File: src/rtl/lc3_pkg.sv
// Shared LC-3 definitions: opcodes, FSM state encoding, CC encoding and sign-extension helpers.
package lc3_pkg;

    localparam logic [3:0] OpBr   = 4'b0000;
    localparam logic [3:0] OpAdd  = 4'b0001;
    localparam logic [3:0] OpLd   = 4'b0010;
    localparam logic [3:0] OpSt   = 4'b0011;
    localparam logic [3:0] OpJsr  = 4'b0100;
    localparam logic [3:0] OpAnd  = 4'b0101;
    localparam logic [3:0] OpLdr  = 4'b0110;
    localparam logic [3:0] OpStr  = 4'b0111;
    localparam logic [3:0] OpRti  = 4'b1000;
    localparam logic [3:0] OpNot  = 4'b1001;
    localparam logic [3:0] OpLdi  = 4'b1010;
    localparam logic [3:0] OpSti  = 4'b1011;
    localparam logic [3:0] OpJmp  = 4'b1100;
    localparam logic [3:0] OpRsv  = 4'b1101;
    localparam logic [3:0] OpLea  = 4'b1110;
    localparam logic [3:0] OpTrap = 4'b1111;

    localparam logic [2:0] CcN     = 3'b100;
    localparam logic [2:0] CcZ     = 3'b010;
    localparam logic [2:0] CcP     = 3'b001;
    localparam logic [2:0] CcReset = CcZ;

    typedef enum logic [2:0] {
        StIdle, StFetch, StDecode, StExec, StInd, StMem, StHalted, StFault
    } state_e;

    function automatic logic [15:0] sext5(input logic [4:0] v);
        return {{11{v[4]}}, v};
    endfunction

    function automatic logic [15:0] sext6(input logic [5:0] v);
        return {{10{v[5]}}, v};
    endfunction

    function automatic logic [15:0] sext9(input logic [8:0] v);
        return {{7{v[8]}}, v};
    endfunction

    function automatic logic [15:0] sext11(input logic [10:0] v);
        return {{5{v[10]}}, v};
    endfunction

    function automatic logic [2:0] cc_of(input logic [15:0] v);
        if (v[15]) return CcN;
        if (v == 16'd0) return CcZ;
        return CcP;
    endfunction

endpackage

File: src/rtl/lc3_multicycle_core_regfile.sv
// LC-3 register file: 8x16, two read ports plus a debug read port, one synchronous write port.
module lc3_regfile (
    input  logic        i_clk,
    input  logic        i_rst,
    input  logic [2:0]  i_ra_sel,
    input  logic [2:0]  i_rb_sel,
    input  logic [2:0]  i_dbg_sel,
    input  logic        i_we,
    input  logic [2:0]  i_wsel,
    input  logic [15:0] i_wdata,
    output logic [15:0] o_ra,
    output logic [15:0] o_rb,
    output logic [15:0] o_dbg
);

    logic [15:0] r_regs [8];

    always_ff @(posedge i_clk) begin
        if (i_rst) begin
            for (int i = 0; i < 8; i++) r_regs[i] <= 16'd0;
        end else if (i_we) begin
            r_regs[i_wsel] <= i_wdata;
        end
    end

    assign o_ra  = r_regs[i_ra_sel];
    assign o_rb  = r_regs[i_rb_sel];
    assign o_dbg = r_regs[i_dbg_sel];

endmodule

File: src/rtl/lc3_multicycle_core.sv
// Multicycle LC-3 core: FSM and datapath driving a variable-latency req/ack memory port.
module lc3_multicycle_core
    import lc3_pkg::*;
#(
    parameter int unsigned ADDR_W   = 10,
    parameter int unsigned CNT_W    = 9,
    parameter logic [15:0] RESET_PC = 16'h0200,
    parameter logic [7:0]  HALT_VEC = 8'h25
) (
    input  logic              CLK,
    input  logic              RST,
    input  logic              start,
    input  logic [15:0]       start_pc,
    input  logic              stop,
    output logic              mem_req,
    output logic              mem_we,
    output logic [ADDR_W-1:0] mem_addr,
    output logic [15:0]       mem_wdata,
    input  logic [15:0]       mem_rdata,
    input  logic              mem_ack,
    output logic              running,
    output logic              halted,
    output logic              fault,
    output logic [15:0]       pc,
    output logic [15:0]       ir,
    output logic [2:0]        cc,
    output logic [CNT_W-1:0]  ins_cnt,
    input  logic [2:0]        dbg_sel,
    output logic [15:0]       dbg_reg
);

    state_e             r_state, w_state_nx;
    logic [15:0]        r_pc, w_pc_nx, r_ir, w_ir_nx;
    logic [2:0]         r_cc, w_cc_nx;
    logic [CNT_W-1:0]   r_cnt, w_cnt_nx;
    logic [ADDR_W-1:0]  r_ea, w_ea_nx;

    logic [3:0]  w_op;
    logic [2:0]  w_dr, w_rb_sel, w_rf_wsel;
    logic [15:0] w_ra, w_rb, w_opb, w_alu, w_ea, w_rf_wdata;
    logic        w_rf_we, w_ea_go, w_retire, w_trap_halt, w_is_load, w_is_store;

    function automatic logic in_range(input logic [15:0] a);
        return (a >> ADDR_W) == 16'd0;
    endfunction

    assign w_op       = r_ir[15:12];
    assign w_dr       = r_ir[11:9];
    assign w_rb_sel   = (r_state == StMem) ? w_dr : r_ir[2:0];
    assign w_is_load  = (w_op == OpLd) || (w_op == OpLdr) || (w_op == OpLdi);
    assign w_is_store = (w_op == OpSt) || (w_op == OpStr) || (w_op == OpSti);

    lc3_regfile u_regfile (
        .i_clk     (CLK),
        .i_rst     (RST),
        .i_ra_sel  (r_ir[8:6]),
        .i_rb_sel  (w_rb_sel),
        .i_dbg_sel (dbg_sel),
        .i_we      (w_rf_we),
        .i_wsel    (w_rf_wsel),
        .i_wdata   (w_rf_wdata),
        .o_ra      (w_ra),
        .o_rb      (w_rb),
        .o_dbg     (dbg_reg)
    );

    always_comb begin
        w_opb = r_ir[5] ? sext5(r_ir[4:0]) : w_rb;
        case (w_op)
            OpAdd:   w_alu = w_ra + w_opb;
            OpAnd:   w_alu = w_ra & w_opb;
            OpNot:   w_alu = ~w_ra;
            default: w_alu = r_pc + sext9(r_ir[8:0]);
        endcase
    end

    // Bus outputs are decoded from registered state, so they hold steady while waiting for ack.
    always_comb begin
        mem_req   = 1'b0;
        mem_we    = 1'b0;
        mem_addr  = '0;
        mem_wdata = 16'd0;
        unique case (r_state)
            StFetch: begin
                if (in_range(r_pc)) begin
                    mem_req  = 1'b1;
                    mem_addr = r_pc[ADDR_W-1:0];
                end
            end
            StInd: begin
                mem_req  = 1'b1;
                mem_addr = r_ea;
            end
            StMem: begin
                mem_req  = 1'b1;
                mem_addr = r_ea;
                if (w_is_store) begin
                    mem_we    = 1'b1;
                    mem_wdata = w_rb;
                end
            end
            default: ;
        endcase
    end

    always_comb begin
        w_state_nx  = r_state;
        w_pc_nx     = r_pc;
        w_ir_nx     = r_ir;
        w_cc_nx     = r_cc;
        w_cnt_nx    = r_cnt;
        w_ea_nx     = r_ea;
        w_rf_we     = 1'b0;
        w_rf_wsel   = w_dr;
        w_rf_wdata  = 16'd0;
        w_ea        = 16'd0;
        w_ea_go     = 1'b0;
        w_retire    = 1'b0;
        w_trap_halt = 1'b0;
        unique case (r_state)
            StIdle, StHalted, StFault: begin
                if (start) begin
                    w_pc_nx    = start_pc;
                    w_cnt_nx   = '0;
                    w_state_nx = StFetch;
                end
            end
            StFetch: begin
                if (!in_range(r_pc)) begin
                    w_state_nx = StFault;
                end else if (mem_ack) begin
                    w_ir_nx    = mem_rdata;
                    w_pc_nx    = r_pc + 16'd1;
                    w_state_nx = StDecode;
                end
            end
            StDecode: begin
                // pc is rewound so HALTED/FAULT point at the discarded or faulting instruction.
                if (stop) begin
                    w_pc_nx    = r_pc - 16'd1;
                    w_state_nx = StHalted;
                end else if (w_op == OpRti || w_op == OpRsv) begin
                    w_pc_nx    = r_pc - 16'd1;
                    w_state_nx = StFault;
                end else begin
                    w_state_nx = StExec;
                end
            end
            StExec: begin
                case (w_op)
                    OpAdd, OpAnd, OpNot, OpLea: begin
                        w_rf_we    = 1'b1;
                        w_rf_wdata = w_alu;
                        w_cc_nx    = cc_of(w_alu);
                        w_retire   = 1'b1;
                    end
                    OpBr: begin
                        if ((r_ir[11:9] & r_cc) != 3'b000) w_pc_nx = r_pc + sext9(r_ir[8:0]);
                        w_retire = 1'b1;
                    end
                    OpJmp: begin
                        w_pc_nx  = w_ra;
                        w_retire = 1'b1;
                    end
                    OpJsr: begin
                        w_rf_we    = 1'b1;
                        w_rf_wsel  = 3'd7;
                        w_rf_wdata = r_pc;
                        w_pc_nx    = r_ir[11] ? r_pc + sext11(r_ir[10:0]) : w_ra;
                        w_retire   = 1'b1;
                    end
                    OpLd, OpSt, OpLdi, OpSti: begin
                        w_ea    = r_pc + sext9(r_ir[8:0]);
                        w_ea_go = 1'b1;
                    end
                    OpLdr, OpStr: begin
                        w_ea    = w_ra + sext6(r_ir[5:0]);
                        w_ea_go = 1'b1;
                    end
                    OpTrap: begin
                        if (r_ir[7:0] == HALT_VEC) begin
                            w_rf_we     = 1'b1;
                            w_rf_wsel   = 3'd7;
                            w_rf_wdata  = r_pc;
                            w_retire    = 1'b1;
                            w_trap_halt = 1'b1;
                        end else begin
                            w_ea    = {8'd0, r_ir[7:0]};
                            w_ea_go = 1'b1;
                        end
                    end
                    default: begin
                        w_pc_nx    = r_pc - 16'd1;
                        w_state_nx = StFault;
                    end
                endcase
                if (w_ea_go) begin
                    if (in_range(w_ea)) begin
                        w_ea_nx    = w_ea[ADDR_W-1:0];
                        w_state_nx = (w_op == OpLdi || w_op == OpSti) ? StInd : StMem;
                    end else begin
                        w_pc_nx    = r_pc - 16'd1;
                        w_state_nx = StFault;
                    end
                end
            end
            StInd: begin
                if (mem_ack) begin
                    if (in_range(mem_rdata)) begin
                        w_ea_nx    = mem_rdata[ADDR_W-1:0];
                        w_state_nx = StMem;
                    end else begin
                        w_pc_nx    = r_pc - 16'd1;
                        w_state_nx = StFault;
                    end
                end
            end
            StMem: begin
                if (mem_ack) begin
                    if (w_is_load) begin
                        w_rf_we    = 1'b1;
                        w_rf_wdata = mem_rdata;
                        w_cc_nx    = cc_of(mem_rdata);
                    end else if (w_op == OpTrap) begin
                        w_rf_we    = 1'b1;
                        w_rf_wsel  = 3'd7;
                        w_rf_wdata = r_pc;
                        w_pc_nx    = mem_rdata;
                    end
                    w_retire = 1'b1;
                end
            end
            default: w_state_nx = StIdle;
        endcase
        if (w_retire) begin
            if (r_cnt != {CNT_W{1'b1}}) w_cnt_nx = r_cnt + 1'b1;
            w_state_nx = (stop || w_trap_halt) ? StHalted : StFetch;
        end
    end

    always_ff @(posedge CLK) begin
        if (RST) begin
            r_state <= StIdle;
            r_pc    <= RESET_PC;
            r_ir    <= 16'd0;
            r_cc    <= CcReset;
            r_cnt   <= '0;
            r_ea    <= '0;
        end else begin
            r_state <= w_state_nx;
            r_pc    <= w_pc_nx;
            r_ir    <= w_ir_nx;
            r_cc    <= w_cc_nx;
            r_cnt   <= w_cnt_nx;
            r_ea    <= w_ea_nx;
        end
    end

    assign running = !(r_state == StIdle || r_state == StHalted || r_state == StFault);
    assign halted  = (r_state == StHalted);
    assign fault   = (r_state == StFault);
    assign pc      = r_pc;
    assign ir      = r_ir;
    assign cc      = r_cc;
    assign ins_cnt = r_cnt;

endmodule

File: config.mk
export PLATFORM = ihp-sg13g2
export DESIGN_NAME = lc3_multicycle_core
export DESIGN_NICKNAME = d
export VERILOG_FILES = /design/src/rtl/lc3_pkg.sv /design/src/rtl/lc3_multicycle_core_regfile.sv /design/src/rtl/lc3_multicycle_core.sv
export SDC_FILE = /design/constraint.sdc
export NUM_CORES = 1
export LEC_CHECK = 0
export BUFFER_PORTS_ARGS = -buffer_cell sg13g2_buf_4
export CORE_MARGIN = 25
export CORE_UTILIZATION = 50
export CTS_CLUSTER_SIZE = 8
export DETAILED_ROUTE_END_ITERATION = 10
export GPL_TIMING_DRIVEN = 0
export PLACE_DENSITY = 0.72
export SYNTH_ARGS = -nofsm -noshare
export SYNTH_HDL_FRONTEND = slang
export SYNTH_HIERARCHICAL = 1
export SYNTH_SLANG_ARGS = --single-unit
export TNS_END_PERCENT = 50
File: constraint.sdc
create_clock -name CLK -period 3.4 [get_ports CLK]
set_input_delay 0.68 -clock CLK [delete_from_list [all_inputs] [get_ports CLK]]
set_output_delay 0.68 -clock CLK [all_outputs]
set_load 0.02 [all_outputs]
Yosys cells after proc, flatten, opt, wreduce, memory -nomap -nowiden
Memory sizes are Yosys's and may differ from the RTL's. A register that Yosys moved wholly into a read port is not among the register bits.
Index checks and enable logic that the tools add are counted.
{ "totals": {"reg_bits": 57, "ramBits": 128, "output_inout_bits": 91, "in_bits": 40, "wordCells": 213, "n_memories": 1} }
{ "mem_list": {"columns": ["name", "depth", "word_bits", "rd", "rd_clocked_by_memory_dff", "write_ports", "line_no", "source"], "rows": [
  ["u_regfile.r_regs", 8, 16, 3, 1, 8, "lc3_multicycle_core_regfile.sv:16", "logic [15:0] r_regs [8];"]
]} }
{ "classes": {"n_bitwise": 3, "addsub": 7, "eq_ne": 42, "muxes": 117, "n_reduce_logical": 37} }
{ "ops": {"columns": ["cell", "n"], "rows": [
  ["$mux W16", 23],
  ["$pmux W16 S3", 3],
  ["$pmux W16 S6", 1],
  ["$mux W3", 29],
  ["$logic_not A16 Y1", 5],
  ["$add A16 B16 Y16", 4],
  ["$pmux W16 S4", 1],
  ["$mux W10", 5],
  ["$pmux W10 S2", 2],
  ["$mux W9", 4],
  ["$mux W1", 35],
  ["$eq A4 B4 Y1 const B", 8],
  ["$pmux W16 S2", 1],
  ["$ne A2 B2 Y1 const B", 10],
  ["$pmux W3 S2", 3],
  ["$add A16 B1 Y16 const B", 1],
  ["$and A16 B16 Y16", 1],
  ["$eq A4 B3 Y1 const B", 4],
  ["$not A16 Y16", 1],
  ["$reduce_or A16 Y1", 1],
  ["$sub A16 B1 Y16 const B", 1],
  ["$pmux W3 S5", 1],
  ["$reduce_or A14 Y1", 1],
  ["$eq A3 B3 Y1 const B", 4],
  ["other kinds (33)", 57]
]} }

Depth between registers and ports, before layout
Gate-level depths: netlist of run 1.
An unclocked memory read counts as a cell.
{ "depth": {"ltp_word": 16, "depth_mapped": 29} }

By module
Netlist of run 1, hierarchy kept.
{ "modules_own_cells": {"columns": ["module", "instances", "cells_per_inst", "area_each_um2"], "rows": [
  ["lc3_multicycle_core", 1, 1495, 16472.9],
  ["lc3_regfile", 1, 619, 15328.1]
]} }

Worst setup path before layout of run 1
Ideal clock, no wire load.
{ "synth_timing": {"path_type": "register -> register", "startpoint": "register r_state[1]", "endpoint": "memory u_regfile.r_regs[0][14]", "stages_incl_launch_ff": 29, "synth_period_minus_slack_ns": 3.508, "path_buffers": 9, "arrival_time_ns": 3.389, "setup_time_ns": 0.119, "setup_slack_ns": -0.108, "path_cell_list": "dfrbpq_1 buf_1 inv_1 nand2_1 buf_1 nor2_1 buf_1 buf_1 nand2_1 o21ai_1 buf_2 buf_2 mux4_1 mux2_1 mux2_1 buf_1 xor2_1 inv_1 a22oi_1 buf_1 nand3_1 a221oi_1 nor3_1 xnor2_1 o21ai_1 inv_1 o21ai_1 buf_1 mux2_1"} }
{ "synth_rtl": {"columns": ["item", "line_no", "source"], "rows": [
  ["from (decl)", "lc3_multicycle_core.sv:32", "state_e r_state, w_state_nx;"],
  ["from (signal assigned)", "lc3_multicycle_core.sv:243", "r_state <= StIdle;"],
  ["from (signal assigned)", "lc3_multicycle_core.sv:250", "r_state <= w_state_nx;"],
  ["to (decl)", "lc3_multicycle_core_regfile.sv:16", null]
]} }

==> results of run 1 <==
## state kept, by name, indices dropped and copies added, names as in the netlist
register          count
ins_cnt               9
u_regfile/r_regs    128
r_ea                 10
cc                    3
pc                   16
ir                   16
r_state               3
## metal layers
metal | global-route usage, % | up-vias
Metal1 | - | 8960
Metal2 | 34.5 | 9298
Metal3 | 22.6 | 1683
Metal4 | 2.20 | 108
Metal5 | 0.367 | -
## worst min path at each step
stage	cells after the start	endpoint	slack [ns]	startpoint
6_report	2	r_ea[0]$_SDFFE_PP0P_	0.30	r_ea[0]$_SDFFE_PP0P_
5_1_grt	2	r_ea[0]$_SDFFE_PP0P_	0.32	r_ea[0]$_SDFFE_PP0P_
4_1_cts	2	r_ea[0]$_SDFFE_PP0P_	0.30	r_ea[0]$_SDFFE_PP0P_
3_5_place_dp	2	r_ea[0]$_SDFFE_PP0P_	0.29	r_ea[0]$_SDFFE_PP0P_
3_3_place_gp	2	r_ea[0]$_SDFFE_PP0P_	0.28	r_ea[0]$_SDFFE_PP0P_
2_1_floorplan	2	r_ea[0]$_SDFFE_PP0P_	0.27	r_ea[0]$_SDFFE_PP0P_
## critical path, cell delays in order (launching register included)
cell      delay, ns
dfrbpq_2       0.19
buf_8          0.08
nand2_2        0.06
nor2_2         0.14
buf_8          0.13
nand2_2        0.05
o21ai_1        0.05
buf_4          0.15
buf_1          0.11
buf_8          0.10
buf_16         0.08
mux4_1         0.24
mux2_1         0.15
mux2_2         0.19
and2_1         0.10
or2_1          0.15
nor3_2         0.09
and2_1         0.11
a221oi_1       0.11
buf_1          0.11
a221oi_1       0.20
o21ai_1        0.10
or2_1          0.14
a22oi_1        0.12
buf_2          0.12
nand2_2        0.06
buf_4          0.10
mux2_1         0.14
## metrics by stage
| stage | TNS [ns] | std cells |
|---|---|---|
| floorplan | 0 | 2297 |
| CTS | -1.16 | 2693 |
| finish | -3.24 | 2784 |
| global route | -7.75 | 2784 |
| detailed placement | -168.82 | 2575 |
| global placement | -97.47 | 2422 |
## what timing repair did
| action | CTS | global route |
|---|---|---|
| pin swaps | 40 | 37 |
| endpoints found under the setup margin | 175 | 126 |
| gates resized for setup | 133 | 98 |
| setup buffers | 74 | 102 |
## cells in the final DEF (no fill, tap or decap), types with 74 or more instances in the layout
| cell type | instances |
|---|---|
| dfrbpq_1 | 179 |
| nand2_1 | 145 |
| mux4_1 | 96 |
| inv_1 | 74 |
| nor2_1 | 131 |
| a21oi_1 | 104 |
| mux2_1 | 185 |
| o21ai_1 | 166 |
| buf_1 | 402 |
| a22oi_1 | 98 |
| buf_4 | 162 |
| tiehi | 185 |
| nor2b_1 | 153 |
## report_power, final
| part | switching [W] | internal [W] | total [W] |
|---|---|---|---|
| logic | 0.00196 | 0.00124 | 0.00320 |
| clock network | 0.000758 | 0.00141 | 0.00217 |
| registers | 0.0000647 | 0.00311 | 0.00317 |
| total | 0.00279 | 0.00575 | 0.00854 |
## cell families (layout without fill, tap and decap cells)
family,Yosys count,count (layout),share of synthesized area [%]
simple gates,780,780,21.6
compound gates,466,466,15.3
buf+inv,310,797,8.18
mux,302,302,23.3
flops,185,185,28.5
xor+xnor,69,69,3.15
other cells,2,185,0.0456
## area by class of cell
type / count / area [um2] / share of cell area, %
plain buffers: 223 / 2340 / 5.87
clock buffers: 49 / 1500 / 3.77
clock inverters: 7 / 38.1 / 0.0955
inverters: 71 / 397 / 0.996
multi-input cells: 1617 / 20400 / 51.1
flip-flops and latches: 185 / 9070 / 22.7
tie cells: 185 / 1340 / 3.36
repair buffers: 447 / 4830 / 12.1
==> metrics.md, run 1 <==
| Metric | Value |
|---|---|
| Clk buf depth | 3 |
| Status | finished with violations |
| WL Metal3 | 44800 um |
| Congestion Overflow GR | 0 |
| Root Buffer Master | buf_8 |
| H-tree levels | 5 |
| DR top layer | Metal5 |
| Minimum clock period | 3.50 ns |
| Tightest Pin Transition | 0.699 ns |
| # setup viols final | 55 |
| P_leak | 1690 nW |
| Initial DRC count | 2049 |
| Cells after synthesis | 2114 |
| TAP cells | 0 |
| Post-Syn Area | 31800 um2 |
| Failing checks | fanout limit, setup timing |
| Reg2reg start | r_state[2]$_SDFFE_PP0P_ |
| Maximum VDD drop | 7780 uV |
| Rel. slew slack | 72.1% |
| Fin util | 63.6% |
| Horiz. Die Dim | 302 um |
| Yosys warns | 4 |
| Final Cycle Share | 103% |
| P&R area growth vs syn | 25.5% |
| Max-fanout violation count | 1 |
| Filler cell count | 3203 |
| Hold_ws | 0.299 ns |
| I/O pins | 131 |
| Max FO, Critical Path | 8 |
| Initial antenna violation count | 0 |
| # rows | 66 |
| Core ar. | 62700 um2 |
| Max Fclk | 286 MHz |
| Main synth FF type | dfrbpq_1 |
| Max Transition Viols Final | 0 |
| RD Place Congestion | 0.585 |
| Share of layout cells above drive strength 1 | 14.3% |
| Top cell type's share of synthesized area | 28.5% |
| HPWL after detailed placement | 82000 um |
| Pre-Repair DR Iteration Count | 5 |
| Total Power | 0.00854 W |
| Final WS setup | -0.0986 ns |
| Worst-skew pair later-pin latency | 0.40 ns |
| Starting density of the core | 50.7% |
| Vias in the first global route | 18300 |
| Setup CP Type | reg -> reg |
| CP Launch Type | register |
| Metal4 wire length | 13400 um |
| Reg-to-reg setup timing slack | -0.1 ns |
| RSZ-0062 raised after global routing | true |
| Sequential fraction of the synthesis area | 28.5% |
| First-pass GRT wire length | 148000 um |
| Final instance area | 39900 um2 |
| Critical path endpoint category | register |
| Post-synth top cells | 205 x mux2_1, 185 x dfrbpq_1, 173 x buf_1, 166 x o21ai_1, 153 x nor2b_1 |
| All-Layer GR Usage | 14.6% |
| Via count | 20000 |
| Post-synth top area cell | dfrbpq_1 |
| Port bufs | 125 |
| Reg2reg end | u_regfile/r_regs[6][15]$_SDFFCE_PN0P_ |
| Drt wl/cell | 38.0 um |
| # DRC | 0 |
| Clock buffer count from CTS | 49 |
| WP data required | 3.66 ns |
| Die Ht | 302 um |
| Worst Setup EP | u_regfile/r_regs[6][15]$_SDFFCE_PN0P_ |
| Yosys reg bits | 185 |
| Max-cap viol count | 0 |
| Avg Cell Area, Syn | 15.0 um2 |
| Metal2 WL | 46300 um |
| Top post-synthesis cells by area | dfrbpq_1 28%, mux2_1 12%, mux4_1 12%, o21ai_1 4.7%, nor2b_1 4.4% |
| Max Clock Skew | 0.0269 ns |
| Largest net degree at the start of global routing | 17 |
| Hold-fix buffers, CTS | 0 |
| Post-Place Worst Slack | -1.64 ns |
| DP Area | 36100 um2 |
| Worst EP arrival | 3.76 ns |
| CTS tree | built |
| Nets | 2819 |
| Pwr dens | 214 nW/um2 |
| CTS clock-pin slew for the worst setup and hold paths | 0.03 ns |
| Full die area | 91300 um2 |
| Detail Route Antenna Nets | 0 |
| Synth unique cells | 41 |
| CTS sink count | 185 |
| Most frequent cell after synthesis | mux2_1 |
| Worst r2r path cells | 27 |
| Crit. Startpoint | r_state[2]$_SDFFE_PP0P_ |
| Class of the worst hold path | reg -> reg |
| Antenna Cells | 0 |
| Final wirelength | 106000 um |
| Final Hold Viols | 0 |
| Via density | 7.20 |
Power figures use the tool's default switching activity.
==> run 2: changes to the inputs <==
--- a/config.mk
+++ b/config.mk
@@ -5,13 +5,14 @@
 export SDC_FILE = /design/constraint.sdc
 export NUM_CORES = 1
 export LEC_CHECK = 0
+export ABC_AREA = 1
 export BUFFER_PORTS_ARGS = -buffer_cell sg13g2_buf_4
 export CORE_MARGIN = 25
 export CORE_UTILIZATION = 50
 export CTS_CLUSTER_SIZE = 8
 export DETAILED_ROUTE_END_ITERATION = 10
 export GPL_TIMING_DRIVEN = 0
-export PLACE_DENSITY = 0.72
+export PLACE_DENSITY = 0.75
 export SYNTH_ARGS = -nofsm -noshare
 export SYNTH_HDL_FRONTEND = slang
 export SYNTH_HIERARCHICAL = 1
==> constraint.sdc (replaced) <==
create_clock -name CLK -period 4.3 [get_ports CLK]
set_input_delay 0.86 -clock CLK [delete_from_list [all_inputs] [get_ports CLK]]
set_output_delay 0.86 -clock CLK [all_outputs]
set_load 0.02 [all_outputs]
==> run 2 against run 1 <==
  * First-iteration DRC count rose by 20%
  * Clock-buffer cell count did not move
  * Clock power shrank 21%
  * Non-clock buffer count down 156
  * Critical path depth rose by 20
  * The run ends with fanout limit unresolved
  * Global-route usage down 0.31 points
  * Sequential power shrank 20%
  * Sequential cell count did not move
  * Die area increased by 5.0%
  * Register-to-register slack improved by 0.28 ns
  * Cell area up 0.39%
==> metrics.md, run 2 <==
| Metric | Value |
|---|---|
| I/O pins | 131 |
| Antenna Cells | 0 |
| Setup CP Type | reg -> reg |
| Hold_ws | 0.290 ns |
| # setup viols final | 0 |
| Die Ht | 310 um |
| CP Launch Type | register |
| DP Area | 37900 um2 |
| Leading cell type in the layout, fill and taps excluded | nand2_1 |
| P_leak | 1860 nW |
| Drt wl/cell | 30.2 um |
| Main synth FF type | dfrbpq_1 |
| Largest net degree at the start of global routing | 17 |
| Final WS setup | 0.178 ns |
| Initial antenna violation count | 0 |
| Reg-to-reg setup timing slack | 0.18 ns |
| Port bufs | 127 |
| WHS Path Cells | 2 |
| Yosys warns | 4 |
| Worst EP arrival | 4.39 ns |
| Cells after synthesis | 3032 |
| Synth unique cells | 37 |
| Max reg flops | 128 |
| Full die area | 95900 um2 |
| Max Transition Viols Final | 0 |
| Final Hold Viols | 0 |
| # DRC | 0 |
| Most frequent cell after synthesis | nand2_1 |
| Hold Crit Start | u_regfile/r_regs[2][2]$_SDFFCE_PN0P_ |
| Initial DRC count | 2452 |
| Max Fclk | 243 MHz |
| Worst hold endpoint | u_regfile/r_regs[2][2]$_SDFFCE_PN0P_ |
| Final wirelength | 108000 um |
| Filler cell count | 3883 |
| CTS tree | built |
| Worst-skew pair later-pin latency | 0.40 ns |
| Critical path endpoint category | register |
| Root Buffer Master | buf_8 |
| # rows | 68 |
| Final Cycle Share | 95.9% |
| Pre-Repair DR Iteration Count | 5 |
| Sequential fraction of the synthesis area | 26.9% |
| CP peak stage delay | 0.20 ns |
| Reg2reg start | r_state[2]$_SDFFE_PP0P_ |
| Avg Cell Area, Syn | 11.1 um2 |
| Maximum VDD drop | 7020 uV |
| Starting density of the core | 50.7% |
| Via density | 6.20 |
| Post-synth top cells | 1021 x nand2_1, 349 x nand3_1, 301 x inv_1, 193 x nand2_2, 187 x nor2_1 |
| Commonest cells after routing, fill and taps aside | 1011 x nand2_1, 349 x nand3_1, 304 x inv_1 |
| Post-route non-filler standard cell count | 3579 |
| Congestion Overflow GR | 0 |
| Via count | 22200 |
| Top post-synthesis cells by area | dfrbpq_1 27%, nand2_1 22%, nand3_1 9.4%, nand2_2 6.2%, inv_1 4.9% |
| All-Layer GR Usage | 14.2% |
| Rel. slew slack | 77.9% |
| Status | finished with violations |
| Max-fanout violation count | 1 |
| TNS Setup | 0 ns |
| Max-cap viol count | 0 |
| Minimum clock period | 4.12 ns |
| Most numerous cell on the critical path | nand2_2 |
| Post-synth top area cell | dfrbpq_1 |
| Horiz. Die Dim | 310 um |
| H-tree levels | 5 |
| Vias in the first global route | 20800 |
| Detail Route Antenna Nets | 0 |
| Pwr dens | 168 nW/um2 |
| Reg with most FFs | u_regfile/r_regs |
| Clk buf depth | 3 |
| Core ar. | 66500 um2 |
| Class of the worst hold path | reg -> reg |
| Max Clock Skew | 0.0125 ns |
| First-pass GRT wire length | 157000 um |
| HPWL after detailed placement | 90400 um |
| Max FO, Critical Path | 8 |
| CTS clock-pin slew for the worst setup and hold paths | 0.03 ns |
| WP data required | 4.57 ns |
| Reg2reg end | cc[0]$_SDFFE_PP0P_ |
| Clock buffer count from CTS | 49 |
| Yosys reg bits | 185 |
| Post-Syn Area | 33700 um2 |
| Share of layout cells above drive strength 1 | 17.2% |
| Post-Place Worst Slack | -1.13 ns |
| Final instance area | 40100 um2 |
| Tightest Pin Transition | 0.554 ns |
| Nets | 3614 |
| Top cell type's share of synthesized area | 26.9% |
| P&R area growth vs syn | 18.9% |
| Failing checks | fanout limit |
| TAP cells | 0 |
| RD Place Congestion | 0.622 |
| Placed cell count | 3488 |
| Critical path's slowest cell | dfrbpq_2 |
| Worst r2r path cells | 47 |
| CTS sink count | 185 |
run 2: critical path, delay by kind of cell, from the launching register on:
family                 cells  cell delay [ns]
AO/OA/AOI/OAI              2             0.22
XOR/XNOR                   1             0.15
buffers and inverters     16             1.34
AND/OR/NAND/NOR           28             2.10
flip-flops                 1             0.20
run 2: worst max-delay path by stage:
| stage | startpoint | endpoint | slack (ns) |
|---|---|---|---|
| floorplan | r_state[2]$_SDFFE_PP0P_ | u_regfile/r_regs[0][15]$_SDFFCE_PN0P_ | 0.98 |
| global placement | r_state[2]$_SDFFE_PP0P_ | u_regfile/r_regs[0][15]$_SDFFCE_PN0P_ | -0.16 |
| detailed placement | r_state[2]$_SDFFE_PP0P_ | u_regfile/r_regs[0][15]$_SDFFCE_PN0P_ | -1.13 |
| CTS | ir[8]$_SDFFE_PP0P_ | r_ea[6]$_SDFFE_PP0P_ | 0.01 |
| global route | r_state[2]$_SDFFE_PP0P_ | u_regfile/r_regs[5][15]$_SDFFCE_PN0P_ | -0.06 |
| finish | r_state[2]$_SDFFE_PP0P_ | cc[0]$_SDFFE_PP0P_ | 0.18 |
run 2: metal layers:
metal / routed length, um / GRT usage [%] / vias to the layer above
Metal1: - / - / 10600
Metal4: 11200 / 1.20 / 127
Metal2: 46500 / 32.6 / 9928
Metal3: 48700 / 23.7 / 1589
Metal5: 1570 / 0.381 / -
run 2: timing repair:
| item | in CTS | in global routing |
|---|---|---|
| hold buffers | 0 | 0 |
| pin swaps | 2 | 17 |
| setup buffers | 16 | 20 |
| gates resized for setup | 24 | 39 |
| endpoints found under the setup margin | 103 | 77 |
run 2: area by class of cell:
type	count	area (um2)	share of cell area, %
repair buffers	308	3370	8.41
clock inverters	7	38.1	0.0951
clock buffers	49	1500	3.75
multi-input cells	2311	19900	49.7
inverters	328	1950	4.88
plain buffers	206	2860	7.15
tie cells	185	1340	3.35
flip-flops and latches	185	9070	22.6
run 2: logic make-up after synthesis:
kind of cell,Yosys count,share of synthesized area (%)
flip-flops,185,26.9
AO/OA/AOI/OAI,325,9.47
other,2,0.0431
buffers and inverters,534,14.1
XOR/XNOR,61,2.63
AND/OR/NAND/NOR,1925,46.9
run 2: power by group:
group          total [W]  switching (W)  internal, W
clock            0.00171       0.000600      0.00111
sequential       0.00253      0.0000596      0.00247
combinational    0.00249        0.00158     0.000908
run 2: stage by stage:
step	power (W)	utilization (%)
detailed placement	0.00489	57.0
global placement	0.00476	55.5
global route	0.00700	60.3
floorplan	0.00410	-
CTS	0.00662	59.7
finish	0.00673	60.3
==> run 3: changes to the inputs <==
--- a/config.mk
+++ b/config.mk
@@ -8,11 +8,11 @@
 export ABC_AREA = 1
 export BUFFER_PORTS_ARGS = -buffer_cell sg13g2_buf_4
 export CORE_MARGIN = 25
-export CORE_UTILIZATION = 50
+export CORE_UTILIZATION = 60
 export CTS_CLUSTER_SIZE = 8
 export DETAILED_ROUTE_END_ITERATION = 10
 export GPL_TIMING_DRIVEN = 0
-export PLACE_DENSITY = 0.75
+export PLACE_DENSITY = 0.87
 export SYNTH_ARGS = -nofsm -noshare
 export SYNTH_HDL_FRONTEND = slang
 export SYNTH_HIERARCHICAL = 1
==> run 3 against run 2 <==
  * The flow still finishes with violations (fanout limit)
  * Global-route usage is 2.3 points higher
  * Worst hold slack better by 0.0035 ns
  * Cell area is 0.56% lower
  * Die area is 14% lower
  * Largest power group unchanged
  * Critical path depth is 5 higher
  * Total power is 0.10% higher
  * Via count is 2.9% higher
  * Non-clock buffer count is 14 lower
  * Sequential power hardly changed
==> metrics.md, run 3 (synthesis gave the netlist of run 2 again) <==
| Metric | Value |
|---|---|
| Minimum clock period | 4.17 ns |
| Critical path endpoint category | register |
| Via count | 22800 |
| CTS tree | built |
| DP Area | 37900 um2 |
| P_leak | 1230 nW |
| Largest net degree at the start of global routing | 17 |
| CP peak stage delay | 0.19 ns |
| Max-fanout violation count | 1 |
| WL Metal3 | 45700 um |
| Critical path's slowest cell | dfrbpq_2 |
| Pwr dens | 169 nW/um2 |
| Starting density of the core | 60.9% |
| Nets | 3600 |
| Max-cap viol count | 0 |
| WP data required | 4.56 ns |
| Die Ht | 287 um |
| Worst-skew pair later-pin latency | 0.40 ns |
| Maximum VDD drop | 10900 uV |
| Clk buf depth | 3 |
| DR top layer | Metal5 |
| CTS sink count | 185 |
| Antenna Cells | 0 |
| HPWL after detailed placement | 87700 um |
| Class of the worst hold path | reg -> reg |
| Congestion Overflow GR | 0 |
| Reg with most FFs | u_regfile/r_regs |
| Clock buffer count from CTS | 49 |
| Via density | 6.41 |
| Hold_ws | 0.294 ns |
| Most numerous cell on the critical path | nand2_2 |
| Final wirelength | 107000 um |
| Pre-Repair DR Iteration Count | 7 |
| Failing checks | fanout limit |
| Drt wl/cell | 29.9 um |
| Max FO, Critical Path | 8 |
| Max reg flops | 128 |
| Vias in the first global route | 21100 |
| Worst EP arrival | 4.43 ns |
| Metal2 WL | 43700 um |
| All-Layer GR Usage | 16.6% |
| H-tree levels | 5 |
| # DRC | 0 |
| # setup viols final | 0 |
| RD Place Congestion | 0.636 |
| Initial DRC count | 2564 |
| Full die area | 82400 um2 |
| Status | finished with violations |
| Share of layout cells above drive strength 1 | 17.1% |
| Root Buffer Master | buf_8 |
| Setup CP Type | reg -> reg |
| Final instance area | 39800 um2 |
| Final Hold Viols | 0 |
| Max Transition Viols Final | 0 |
| WHS Path Cells | 2 |
| Max Fclk | 240 MHz |
| CTS clock-pin slew for the worst setup and hold paths | 0.03 ns |
| Horiz. Die Dim | 287 um |
| Max Clock Skew | 0.0269 ns |
| Commonest cells after routing, fill and taps aside | 1011 x nand2_1, 349 x nand3_1, 305 x inv_1 |
| First-pass GRT wire length | 155000 um |
| TAP cells | 0 |
| Final Cycle Share | 97.0% |
| Rel. slew slack | 77.3% |
| Initial antenna violation count | 0 |
| Hold-fix buffers, CTS | 0 |
| I/O pins | 131 |
| Detail Route Antenna Nets | 0 |
| Worst r2r path cells | 52 |
| CP Launch Type | register |
| Metal4 wire length | 13900 um |
| Leading cell type in the layout, fill and taps excluded | nand2_1 |
| Core ar. | 55300 um2 |
| Tightest Pin Transition | 0.570 ns |
| Port bufs | 127 |
| # rows | 62 |
| P&R area growth vs syn | 18.2% |
==> run 3: cell types whose count changed in the layout (fill, tap and decap cells not counted), sizes merged <==
cell / change
buf: -14
==> run 3: critical path, delay by kind of cell, from the launching register on <==
kind	cells	cell delay [ns]
and+or+nand+nor	34	2.19
AOI/OAI and AO/OA	3	0.35
DFF	1	0.19
buffers and inverters	15	1.31
==> run 3: final timing paths <==
| check | startpoint | endpoint | slack (ns) |
|---|---|---|---|
| max | r_state[2]$_SDFFE_PP0P_ | u_regfile/r_regs[0][15]$_SDFFCE_PN0P_ | 0.13 |
| min | u_regfile/r_regs[6][3]$_SDFFCE_PN0P_ | u_regfile/r_regs[6][3]$_SDFFCE_PN0P_ | 0.29 |
| max reg2reg | r_state[2]$_SDFFE_PP0P_ | u_regfile/r_regs[0][15]$_SDFFCE_PN0P_ | 0.13 |
| min reg2reg | u_regfile/r_regs[6][3]$_SDFFCE_PN0P_ | u_regfile/r_regs[6][3]$_SDFFCE_PN0P_ | 0.29 |
==> run 3: what timing repair did <==
action / in CTS / in global routing
gates resized for setup: 22 / 28
setup endpoints to repair: 81 / 68
setup buffers: 12 / 9
pin swaps: 1 / 6
==> run 3: cell type report <==
class,instances,area (um2)
Multi-Input combinational cell,2311,19900
Fill cell,2765,15500
Sequential cell,185,9070
Timing Repair Buffer,294,3170
Buffer,206,2850
Inverter,328,1950
Clock buffer,49,1500
Tie cell,185,1340
Clock inverter,7,38.1
==> run 3: metrics by stage <==
step	setup WS [ns]	utilization (%)	power [W]	std cells	TNS [ns]
floorplan	0.980	-	0.00410	3215	0
global placement	-0.0286	66.6	0.00473	3342	-0.0335
detailed placement	-0.999	68.5	0.00488	3488	-35.20
CTS	0.0301	71.6	0.00661	3556	0
global route	-0.0718	72.0	0.00698	3565	-0.718
finish	0.131	72.0	0.00674	3565	0
==> run 3: layer usage <==
layer   track usage (%)  up-vias
Metal1                -    10500
Metal2             37.5    10100
Metal3             26.3     2024
Metal4             2.49      219
Metal5             1.24        -
==> run 3: power breakdown <==
group	total [W]	internal, W	switching (W)
sequential	0.00253	0.00247	0.0000592
combinational	0.00249	0.000895	0.00159
clock	0.00172	0.00111	0.000611
